--- src/rtl/mips_ctrl_pkg.sv ---
// Shared encodings for the multicycle MIPS control path: states, opcodes and
// the select codes understood by the ALU decoder and the datapath muxes.
package mips_ctrl_pkg;

   typedef enum logic [3:0] {
      S_FETCH   = 4'd0,
      S_DECODE  = 4'd1,
      S_MEMADR  = 4'd2,
      S_MEMRD   = 4'd3,
      S_MEMWB   = 4'd4,
      S_MEMWR   = 4'd5,
      S_EXECUTE = 4'd6,
      S_ALUWB   = 4'd7,
      S_BRANCH  = 4'd8,
      S_ADDIEX  = 4'd9,
      S_ADDIWB  = 4'd10,
      S_JUMP    = 4'd11
   } state_e;

   localparam logic [5:0] OP_RTYPE = 6'b000000;
   localparam logic [5:0] OP_LW    = 6'b100011;
   localparam logic [5:0] OP_SW    = 6'b101011;
   localparam logic [5:0] OP_BEQ   = 6'b000100;
   localparam logic [5:0] OP_ADDI  = 6'b001000;
   localparam logic [5:0] OP_J     = 6'b000010;

   localparam logic [1:0] ALUOP_ADD   = 2'b00;
   localparam logic [1:0] ALUOP_SUB   = 2'b01;
   localparam logic [1:0] ALUOP_FUNCT = 2'b10;

   localparam logic [1:0] SRCB_REG     = 2'b00;
   localparam logic [1:0] SRCB_FOUR    = 2'b01;
   localparam logic [1:0] SRCB_IMM     = 2'b10;
   localparam logic [1:0] SRCB_IMM_SH2 = 2'b11;

   localparam logic [1:0] PCSRC_ALU    = 2'b00;
   localparam logic [1:0] PCSRC_ALUOUT = 2'b01;
   localparam logic [1:0] PCSRC_JUMP   = 2'b10;

   function automatic logic op_is_legal(input logic [5:0] op);
      return (op == OP_RTYPE) || (op == OP_LW) || (op == OP_SW) ||
             (op == OP_BEQ) || (op == OP_ADDI) || (op == OP_J);
   endfunction

endpackage

--- src/rtl/mips_multicycle_ctrl.sv ---
// Main control FSM of the multicycle MIPS core.
//
// state   | meaning
// FETCH   | read instruction at PC, PC+4; waits on mem_ready
// DECODE  | register read, branch target precompute, dispatch on op
// MEMADR  | effective address for lw/sw
// MEMRD   | data read; waits on mem_ready
// MEMWB   | load result written to rt
// MEMWR   | data write; strobe held until mem_ready
// EXECUTE | R-type ALU operation
// ALUWB   | R-type result written to rd
// BRANCH  | beq compare, PC updated when zero
// ADDIEX  | addi ALU operation
// ADDIWB  | addi result written to rt
// JUMP    | PC loaded with jump target
module mips_multicycle_ctrl
   import mips_ctrl_pkg::*;
(
   input  logic       clk,
   input  logic       rst_n,
   input  logic [5:0] op,
   input  logic       zero,
   input  logic       mem_ready,
   output logic       pc_en,
   output logic       IorD,
   output logic       mem_write,
   output logic       IR_write,
   output logic       reg_dst,
   output logic       mem_to_reg,
   output logic       reg_write,
   output logic       ALU_src_A,
   output logic [1:0] ALU_src_B,
   output logic [1:0] ALU_OP,
   output logic [1:0] PC_src,
   output logic       illegal_op,
   output logic [3:0] state
);

   state_e state_q, state_d;
   logic   pc_en_raw, mem_write_raw, ir_write_raw, reg_write_raw, illegal_raw;

   // State register; reset drops straight back to FETCH mid-instruction.
   always_ff @(posedge clk or negedge rst_n) begin
      if (!rst_n) state_q <= S_FETCH;
      else        state_q <= state_d;
   end

   // Next-state sequencing; mem_ready matters only in the memory-access states.
   always_comb begin
      state_d = S_FETCH;
      case (state_q)
         S_FETCH:   state_d = mem_ready ? S_DECODE : S_FETCH;
         S_DECODE: begin
            case (op)
               OP_LW, OP_SW: state_d = S_MEMADR;
               OP_RTYPE:     state_d = S_EXECUTE;
               OP_BEQ:       state_d = S_BRANCH;
               OP_ADDI:      state_d = S_ADDIEX;
               OP_J:         state_d = S_JUMP;
               default:      state_d = S_FETCH;
            endcase
         end
         S_MEMADR:  state_d = (op == OP_LW) ? S_MEMRD : S_MEMWR;
         S_MEMRD:   state_d = mem_ready ? S_MEMWB : S_MEMRD;
         S_MEMWB:   state_d = S_FETCH;
         S_MEMWR:   state_d = mem_ready ? S_FETCH : S_MEMWR;
         S_EXECUTE: state_d = S_ALUWB;
         S_ALUWB:   state_d = S_FETCH;
         S_BRANCH:  state_d = S_FETCH;
         S_ADDIEX:  state_d = S_ADDIWB;
         S_ADDIWB:  state_d = S_FETCH;
         S_JUMP:    state_d = S_FETCH;
         default:   state_d = S_FETCH;
      endcase
   end

   // Output decode; FETCH strobes follow mem_ready, BRANCH pc_en follows zero.
   always_comb begin
      pc_en_raw     = 1'b0;
      IorD          = 1'b0;
      mem_write_raw = 1'b0;
      ir_write_raw  = 1'b0;
      reg_dst       = 1'b0;
      mem_to_reg    = 1'b0;
      reg_write_raw = 1'b0;
      ALU_src_A     = 1'b0;
      ALU_src_B     = SRCB_REG;
      ALU_OP        = ALUOP_ADD;
      PC_src        = PCSRC_ALU;
      illegal_raw   = 1'b0;
      case (state_q)
         S_FETCH: begin
            ALU_src_B    = SRCB_FOUR;
            ir_write_raw = mem_ready;
            pc_en_raw    = mem_ready;
         end
         S_DECODE: begin
            ALU_src_B   = SRCB_IMM_SH2;
            illegal_raw = !op_is_legal(op);
         end
         S_MEMADR: begin
            ALU_src_A = 1'b1;
            ALU_src_B = SRCB_IMM;
         end
         S_MEMRD:  IorD = 1'b1;
         S_MEMWB: begin
            mem_to_reg    = 1'b1;
            reg_write_raw = 1'b1;
         end
         S_MEMWR: begin
            IorD          = 1'b1;
            mem_write_raw = 1'b1;
         end
         S_EXECUTE: begin
            ALU_src_A = 1'b1;
            ALU_OP    = ALUOP_FUNCT;
         end
         S_ALUWB: begin
            reg_dst       = 1'b1;
            reg_write_raw = 1'b1;
         end
         S_BRANCH: begin
            ALU_src_A = 1'b1;
            ALU_OP    = ALUOP_SUB;
            PC_src    = PCSRC_ALUOUT;
            pc_en_raw = zero;
         end
         S_ADDIEX: begin
            ALU_src_A = 1'b1;
            ALU_src_B = SRCB_IMM;
         end
         S_ADDIWB: reg_write_raw = 1'b1;
         S_JUMP: begin
            PC_src    = PCSRC_JUMP;
            pc_en_raw = 1'b1;
         end
         default:  illegal_raw = 1'b1;
      endcase
   end

   // Strobes are masked while reset is held so nothing writes during abort.
   assign pc_en      = pc_en_raw & rst_n;
   assign mem_write  = mem_write_raw & rst_n;
   assign IR_write   = ir_write_raw & rst_n;
   assign reg_write  = reg_write_raw & rst_n;
   assign illegal_op = illegal_raw & rst_n;
   assign state      = state_q;

endmodule

--- config.mk ---
export PLATFORM = asap7
export DESIGN_NAME = mips_multicycle_ctrl
export DESIGN_NICKNAME = d
export VERILOG_FILES = /design/src/rtl/mips_ctrl_pkg.sv /design/src/rtl/mips_multicycle_ctrl.sv
export SDC_FILE = /design/constraint.sdc
export NUM_CORES = 1
export LEC_CHECK = 0
export ABC_AREA = 0
export BUFFER_PORTS_ARGS = -buffer_cell BUFx3_ASAP7_75t_R
export CORE_MARGIN = 1.5
export CORE_UTILIZATION = 52
export CORNER = BC
export DETAILED_ROUTE_END_ITERATION = 8
export HOLD_SLACK_MARGIN = 6.0
export PLACE_DENSITY_LB_ADDON = 0.12
export SLEW_MARGIN = 5
export SYNTH_ARGS = -nofsm -noshare
export SYNTH_HDL_FRONTEND = slang
export SYNTH_SLANG_ARGS = --single-unit
--- constraint.sdc ---
# times in ps, capacitances in fF
create_clock -name clk -period 350 [get_ports clk]
set_input_delay 70 -clock clk [delete_from_list [all_inputs] [get_ports clk]]
set_output_delay 70 -clock clk [all_outputs]
set_load 0.5 [all_outputs]
# [Yosys cells after proc, flatten, opt, wreduce, memory -nomap -nowiden]
# Cells that the tools add are included.
[classes] n_reduce_logical=14 eq_ne=16 n_bitwise=5 n_mux=18
[op_table] op="4-bit case mux with 7 select lines" count=1
[op_table] op="4-bit case mux with 5 select lines" count=1
[op_table] op="4-bit by 3-bit == test with 1-bit output, second input constant" count=4
[op_table] op="4-bit == test, second input constant" count=4
[op_table] op="6-bit == test, second input constant" count=2
[op_table] op="11-bit OR reduction" count=1
[op_table] op="3-bit 2-to-1 mux" count=3
[op_table] op="4-bit by 2-bit == test with 1-bit output, second input constant" count=2
[op_table] op="1-bit 2-to-1 mux" count=8
[op_table] op="2-bit case mux with 2 select lines" count=2
[op_table] op="6-bit by 2-bit == test with 1-bit output, second input constant" count=1
[op_table] op="6-bit by 3-bit == test with 1-bit output, second input constant" count=1
[op_table] op="6-bit by 4-bit == test with 1-bit output, second input constant" count=1
[op_table] op="6-bit logical NOT" count=1
[op_table] op="2-bit case mux with 3 select lines" count=1
[op_table] op="2-bit OR reduction" count=3
[op_table] op="1-bit bitwise AND" count=5
[op_table] op="1-bit logical OR" count=5
[op_table] op="4-bit by 1-bit == test with 1-bit output, second input constant" count=1
[op_table] op="4-bit logical NOT" count=1
[op_table] op="4-bit OR reduction" count=1
[op_table] op="1-bit case mux with 3 select lines" count=1
[op_table] op="3-bit OR reduction" count=1
[op_table] op="1-bit case mux with 2 select lines" count=1
[op_table] op="1-bit logical NOT" count=1
[word_totals] out_inout_bits=19 wordCells=54 inputBits=10 register_bits=4

# [Depth between registers and ports, before layout]
# Gate-level depths: netlist of the first run.
[depth] depth_word=9 mapped_depth=6 depth_no_buf=5

# [Worst setup path before layout of the first run]
# No wires, ideal clock.
[synth_timing] path_kind="input-to-output" start="in op[1]" end="out illegal_op" required_time_ps=280.0 setup_slack_ps=121.7 path_buffers=1 path_stages=6 arrival_ps=158.3 cell_sequence="BUFx6f > OA21x2 > OR4x1 > AOI21x1 > OA33x2 > INVx1"
[synth_via] elab_chain_len=9 word_cells_on_any_way=14 classes_between="eq/ne (5); mux (1); bitwise (1); reduce/logical (7)"
[synth_lines] item="from (decl)" line_no="mips_multicycle_ctrl.sv:21" source="input logic [5:0] op,"
[synth_lines] item="6-bit == test / 6-bit logical NOT (equally long branches)" line_no="mips_ctrl_pkg.sv:41" source="return (op == OP_RTYPE) || (op == OP_LW) || (op == OP_SW) ||"
[synth_lines] item="1-bit logical OR (3 in series)" line_no="mips_ctrl_pkg.sv:41"
[synth_lines] item="1-bit logical OR" line_no="mips_ctrl_pkg.sv:42" source="(op == OP_BEQ) || (op == OP_ADDI) || (op == OP_J);"
[synth_lines] item="1-bit logical OR *" line_no="mips_ctrl_pkg.sv:42"
[synth_lines] item="1-bit logical NOT *" line_no="mips_multicycle_ctrl.sv:99" source="illegal_raw = !op_is_legal(op);"
[synth_lines] item="1-bit case mux with 2 select lines *" line_no="mips_multicycle_ctrl.sv:91" source="case (state_q)"
[synth_lines] item="1-bit bitwise AND *" line_no="mips_multicycle_ctrl.sv:146" source="assign illegal_op = illegal_raw & rst_n;"
[synth_lines] item="to (decl)" line_no="mips_multicycle_ctrl.sv:35" source="output logic illegal_op,"
# Every way passes the cells marked *; elsewhere a longest branch is shown, timed or not.

# [Worst setup path in the final report of the first run]
[layout_timing] start="reg state_q[2] (netlist: state[2])" end="out reg_write"
[layout_via] elab_chain_len=4 word_cells_on_any_way=6 classes_between="eq/ne (3); mux (1); bitwise (1); reduce/logical (1)"
[layout_lines] item="from (decl)" line_no="mips_multicycle_ctrl.sv:39" source="state_e state_q, state_d;"
[layout_lines] item="from (signal assigned)" line_no="mips_multicycle_ctrl.sv:45" source="else state_q <= state_d;"
[layout_lines] item="4-bit == test / 4-bit by 3-bit == test with 1-bit output (equally long branches)" line_no="mips_multicycle_ctrl.sv:91"
[layout_lines] item="3-bit OR reduction (no source line) *"
[layout_lines] item="1-bit 2-to-1 mux *" line_no="mips_multicycle_ctrl.sv:91"
[layout_lines] item="1-bit bitwise AND *" line_no="mips_multicycle_ctrl.sv:145" source="assign reg_write = reg_write_raw & rst_n;"
[layout_lines] item="to (decl)" line_no="mips_multicycle_ctrl.sv:30" source="output logic reg_write,"
# Marked as above.

==> summary.md, run 1 <==
| Metric | Value |
|---|---|
| Final Max Slew Viols | `0` |
| Post-layout min period | `266 ps` |
| Commonest non-fill, non-tap cells in the layout | `BUFx3, AND3x1, AO21x1, INVx1, AND2x2` |
| Syn. warnings | `1` |
| Fmax achieved | `3770 MHz` |
| Drt total wl | `225 um` |
| Max Cap Viol | `0` |
| Slew Limit Headroom | `about 75%` |
| Setup TNS | `0 ps` |
| Detail Placement HPWL | `between 150 and 200 um` |
| Hold violation count in the final report | `0` |
| Final Power | `69.7 uW` |
| Gr usage total | `5.94%` |
| Worst vdd ir | `0.00171 V` |
| CP Data Arrival Time | `196 ps` |
| Final setup fails | `0` |
| Slew @ Worst Pin | `between 80 and 90 ps` |
| Synth async-reset ratio | `100%` |
| Mean cell area of the mapped netlist | `0.111 um2` |
| Share of layout cells above drive strength 1 | `~43%` |
| Leak Pwr | `0.00760 uW` |
| Final worst-path cycle share | `75.9%` |
| Avg WL per Cell | `~1.7 um` |
| Setup Fix Bufs, Post-CTS | `0` |
| CTS Buf Count | `3` |
| Placer congestion estimate | `0.501` |
| Die height | `7.11 um` |
| Power Density | `5950 mW/mm2` |
| Worst-Skew Late Latency | `~26 ps` |
| Num rows | `14` |
| CP Data Required Time | `280 ps` |
| Setup CP Type | `reg -> out` |
| Most common cell after layout, fill and taps aside | `BUFx3` |
| Max clock buf depth | `2` |
| ANT cells | `0` |
| IO Pins | `29` |
| H-tree Lvls | `1` |
| Die area | `between 50 and 60 um2` |
| Starting DRT DRC Count | `13` |
| Avg Vias per Cell | `6.30` |
| Gr ovfl total | `0` |
| CTS tree | `done` |
| Synth-to-Final Area Change | `33.8%` |
| WL M4 | `24 um` |
| Yosys top cell area share | `17.3%` |
| Startpoint Class | `flop` |
| Global-route wire length before repair | `376 um` |
| Max FFs per register | `4` |
| Netlist cell types | `28` |
| Clock skew | `1.32 ps` |
| Status | `complete, no violations` |
| Yosys reg bits | `4` |
| First-pass iteration count of the detailed router | `4` |
| Post-synthesis instance total | `79` |
| Initial core utilization | `a little under three fifths` |
| Root buf cell | `BUFx2` |
| Endpoint class of the critical path | `output port` |
| Synth area leader | `DFFASRHQNx1` |
| Worst-path clk slew | `between 7 and 8 ps` |
| Post-synthesis sequential area ratio | `17.3%` |
| Core Region | `about 15 um2` |
| CTS Sinks | `4` |
| Top post-synthesis cells by area | `DFFASRHQNx1, AND3x1, AO21x1` |
| Via count | `851` |
| Reg2reg setup slack | `approximately 170 ps` |
| Min-Delay Path Class | `in -> async` |
| Post-Syn Area | `8.76 um2` |
| Layout Nets | `119` |
| Number of global-route vias before repair | `826` |
| # DRC | `0` |
| RSZ-0062 raised after global routing | `no` |
| Hold_buf cts | `0` |
| Synth Flop Type | `DFFASRHQNx1` |
| Largest net degree at the start of global routing | `16` |
| M2 WL | `about 72 um` |
| Die X-Extent | `7.11 um` |
| PostCTS Resize Cnt | `0` |
| DR WL M3 | `106 um` |
| PortBufs | `28` |
| Crit path max fanout | `14` |
| ANT nets after route | `0` |
-- per-stage QoR --
stage               area (um2)  worst slack (ps)  utilization [%]  std cells  hold slack [ps]
global placement          11.5               101             75.1        132             71.9
global route              11.7              76.8             76.6        135             40.0
finish                    11.7              84.5             76.6        135             40.5
CTS                       11.7              86.0             76.6        135             39.9
detailed placement        11.5              99.1             75.1        132             72.0
floorplan                 8.89               122                -         82             53.1
-- worst paths after layout --
| path | from | endpoint | depth (start not counted) |
|---|---|---|---|
| max | state[2] | reg_write | 4 |
| min | rst_n | state[0] | 1 |
| max reg2reg | state[3] | state[1] | 4 |
| min reg2reg | state[3] | state[2] | 1 |
| max in group asynchronous | rst_n | state[3] | 1 |
| min in group clk | mem_ready | state[0] | 2 |
-- synth_stat cells, types with 2 or more instances --
| library cell | n |
|---|---|
| DFFASRHQNx1 | 4 |
| AND3x1 | 10 |
| OA211x2 | 2 |
| AND4x1 | 3 |
| NOR2x1 | 3 |
| AOI21x1 | 2 |
| BUFx2 | 3 |
| AO21x1 | 10 |
| BUFx6f | 3 |
| NAND2x1 | 3 |
| AND2x2 | 6 |
| OR4x1 | 5 |
| OA21x2 | 3 |
| INVx1 | 8 |
-- worst max-delay path: stages (launching register included) --
cell         delay (ps)
DFFASRHQNx1          71
INVx1                39
OR4x1                34
AOI21x1               9
BUFx3                13
-- cells by family (layout without fill, tap and decap cells) --
group | count (synthesis) | in the layout | synth area share (%)
and+or+nand+nor | 34 | 34 | 36.8
AOI/OAI and AO/OA | 22 | 22 | 27.0
buffers and inverters | 15 | 40 | 12.8
DFF | 4 | 4 | 17.3
xor gates and xnor gates | 3 | 3 | 5.66
other | 1 | 4 | 0.499
-- power breakdown --
part           switching, uW  leakage, uW  internal [uW]
sequential              4.40     0.000411           12.2
combinational           14.7      0.00705           20.2
clock                   6.99     0.000130           11.3
-- area by class of cell --
type                    instances  area [um2]
clock buffers                   3       0.219
fillers                        95        3.59
inverters                       9       0.467
multi-input cells              59        6.08
flip-flops and latches          4        1.52
well taps                      28       0.816
tie cells                       4       0.175
repair buffers                 28        2.45
-- layer usage --
metal  part of all wire, %  up-vias  global-route usage [%]
M1                       -      339                       -
M2                      32      430                    11.2
M3                      47       56                    10.9
M4                      11       26                    2.83
M5                     9.3        0                    4.41
M6                       0        0                       0
M7                       0        -                       0
(Power assumes the default switching activity.)
==> inputs of run 2 (changes only) <==
- CORE_UTILIZATION: 52 -> 43
- clock period: 350 -> 236 ps (I/O delays scaled with it)
==> summary.md, run 2 (same netlist as run 1, synthesis figures left out) <==
| Metric | Value |
|---|---|
| Status | `complete, no violations` |
| Worst vdd ir | `0.00260 V (+52%)` |
| Avg WL per Cell | `1.65 um (-0.82%)` |
| Final Power | `109 uW (+57%)` |
| Placer congestion estimate | `0.495 (-1.2%)` |
| Root buf cell | `BUFx2` |
| RSZ-0062 raised after global routing | `no` |
| Final setup margin | `13.9 ps (-70.6 ps)` |
| Layout Cells excl Fill | `147 (+8.9%)` |
| Die X-Extent | `7.51 um (+5.8%)` |
| Share of layout cells above drive strength 1 | `47.0% (+4.0 points)` |
| Global Route M4 Usage | `1.65% (-1.2 points)` |
| Final instance area | `12.6 um2 (+7.5%)` |
| Reg2reg setup slack | `74 ps (-98 ps)` |
| Min-Delay Path Class | `in -> async` |
| Final worst-path cycle share | `94.1%` |
| Buf+Inv Stages, Crit Path | `2 (unchanged)` |
| CP Data Arrival Time | `175 ps (-21 ps)` |
| CP Data Required Time | `189 ps (-91 ps)` |
| Leak Pwr | `0.00878 uW (+16%)` |
| First-pass iteration count of the detailed router | `3 (-1)` |
| Setup CP Type | `reg -> out` |
| # DRC | `0 (unchanged)` |
| Most common cell after layout, fill and taps aside | `BUFx3` |
| Die area | `56.5 um2 (+12%)` |
| Global-route wire length before repair | `381 um (+1.3%)` |
| PostCTS Resize Cnt | `0 (unchanged)` |
| Max Cap Viol | `0 (unchanged)` |
| Setup Slack @ Placement | `30.4 ps (-68.6 ps)` |
| Layout Nets | `127 (+6.7%)` |
| Initial core utilization | `45.3% (-12 points)` |
| Largest net degree at the start of global routing | `13 (-3)` |
| Hold violation count in the final report | `0 (unchanged)` |
| ANT cells | `0 (unchanged)` |
| Final Max Slew Viols | `0 (unchanged)` |
| Critical Path Stages | `4 (unchanged)` |
| Startpoint Class | `flop` |
| Detail Placement HPWL | `192 um (+5.0%)` |
| Net Sw Frac | `36.8% (-0.61 points)` |
| Avg Vias per Cell | `6.46 (+2.5%)` |
| Int Power | `69.1 uW (+59%)` |
| Setup TNS | `0 ps (unchanged)` |
| ANT nets after route | `0 (unchanged)` |
| Post-layout min period | `roughly 220 ps` |
| Drt total wl | `243 um (+8.0%)` |
| Hold_buf cts | `0 (unchanged)` |
| Worst setup path startpoint | `state[3]` |
| Worst-path clk slew | `8 ps (about the same)` |
| Sequential Power Share | `18.2% (-5.6 points)` |
| Num rows | `16 (+2)` |
| CTS tree | `done` |
| Endpoint class of the critical path | `output port` |
| Max incr delay on CP | `60 ps (-11 ps)` |
| Kind of cell adding the most delay to the critical path | `flip-flops` |
| Worst r2r src | `state[3]` |
| PortBufs | `28 (unchanged)` |
| Number of global-route vias before repair | `861 (+4.2%)` |
| Logic pwr share | `57.1% (+7.1 points)` |
| Commonest non-fill, non-tap cells in the layout | `BUFx3, AND3x1, AO21x1, INVx1, AND2x2` |
| Max clock buf depth | `2 (unchanged)` |
| CP max-delay cell | `DFFASRHQNx1` |
| IO Pins | `29 (unchanged)` |
| Setup Fix Bufs, Post-CTS | `0 (unchanged)` |
| Gr ovfl total | `0 (unchanged)` |
| Slew Limit Headroom | `82.6% (+8.0 points)` |
| M3 global-route usage | `9.47% (-1.4 points)` |
| Worst-Skew Late Latency | `25 ps (about the same)` |
| Cells after DPL | `140 (+6.1%)` |
| Gr usage total | `5.08% (-0.86 points)` |
| FILL cells | `119 (+25%)` |
| M2 Track Usage GR | `10.4% (-0.72 points)` |
| Worst path cell trace | `INVx1, OR4x1, AOI21x1, BUFx3` |
| CTS Sinks | `4 (unchanged)` |
| Clock skew | `1.33 ps (+0.0116 ps)` |
| Die height | `7.51 um (+5.8%)` |
| Placed Area | `12.0 um2 (+4.1%)` |
| Crit path max fanout | `9 (-5)` |
| Final setup fails | `0 (unchanged)` |
| Max FFs per register | `4 (unchanged)` |
| Switching pwr | `40.3 uW (+54%)` |
| Core Region | `19.4 um2 (+26%)` |
| Synth-to-Final Area Change | `43.8%` |
| CTS Buf Count | `3 (unchanged)` |
| H-tree Lvls | `1 (unchanged)` |
| R2R cell count | `4 (unchanged)` |
| Slew @ Worst Pin | `55.6 ps (-25.5 ps)` |
| Via count | `950 (+12%)` |
| Fmax achieved | `4500 MHz` |
| GRT Max-Usage Layer | `M2` |
| Clock share of power | `24.7% (-1.5 points)` |
| Starting DRT DRC Count | `20 (+7)` |
| Power Density | `8690 mW/mm2 (+46%)` |
==> run 2: cell types whose count changed in the layout (fill, tap and decap cells not counted), sizes merged <==
cell,previous run,this run
BUF,31,39
==> run 2: layout make-up <==
cell class | instances | area [um2] | share of cell area [%]
Inverter | 9 | 0.467 | 3.70
Multi-Input combinational cell | 59 | 6.08 | 48.3
Sequential cell | 4 | 1.52 | 12.0
Tie cell | 4 | 0.175 | 1.39
Timing Repair Buffer | 36 | 3.21 | 25.5
Tap cell | 32 | 0.933 | 7.41
Clock buffer | 3 | 0.219 | 1.74
==> run 2: power groups by stage <==
stage	logic, uW	clock network [uW]	registers [uW]
finish	62.5	27.1	19.9
floorplan	40.2	0	19.6
detailed placement	56.1	0	23.2
CTS	56.2	27.3	23.0
global placement	55.8	0	23.2
global route	64.9	29.0	20.0
==> run 2: metal layers <==
layer,wire length (um),vias up
M7,0,-
M6,0,0
M5,19,0
M4,32,23
M3,116,85
M2,75,487
M1,-,355
==> run 2: stage by stage <==
stage | util (%) | hold slack [ps]
after floorplan | - | 30.3
after global placement | 61.8 | 49.8
after detailed placement | 61.8 | 50.0
after CTS | 63.0 | 17.5
after global routing | 65.1 | 16.5
final | 65.1 | 18.0
==> run 2: worst reg2reg max path: stages (launching register included) <==
cell	delay, ps
DFFASRHQNx1	60
INVx1	33
AO21x1	25
AO32x1	23
AO21x1	17
==> run 2: final timing paths <==
check	endpoint
worst min-delay path	state[1]
worst min register to register	state[1]
worst max register to register	state[1]
min in group clk	state[0]
max in group asynchronous	state[3]
worst max-delay path	reg_write
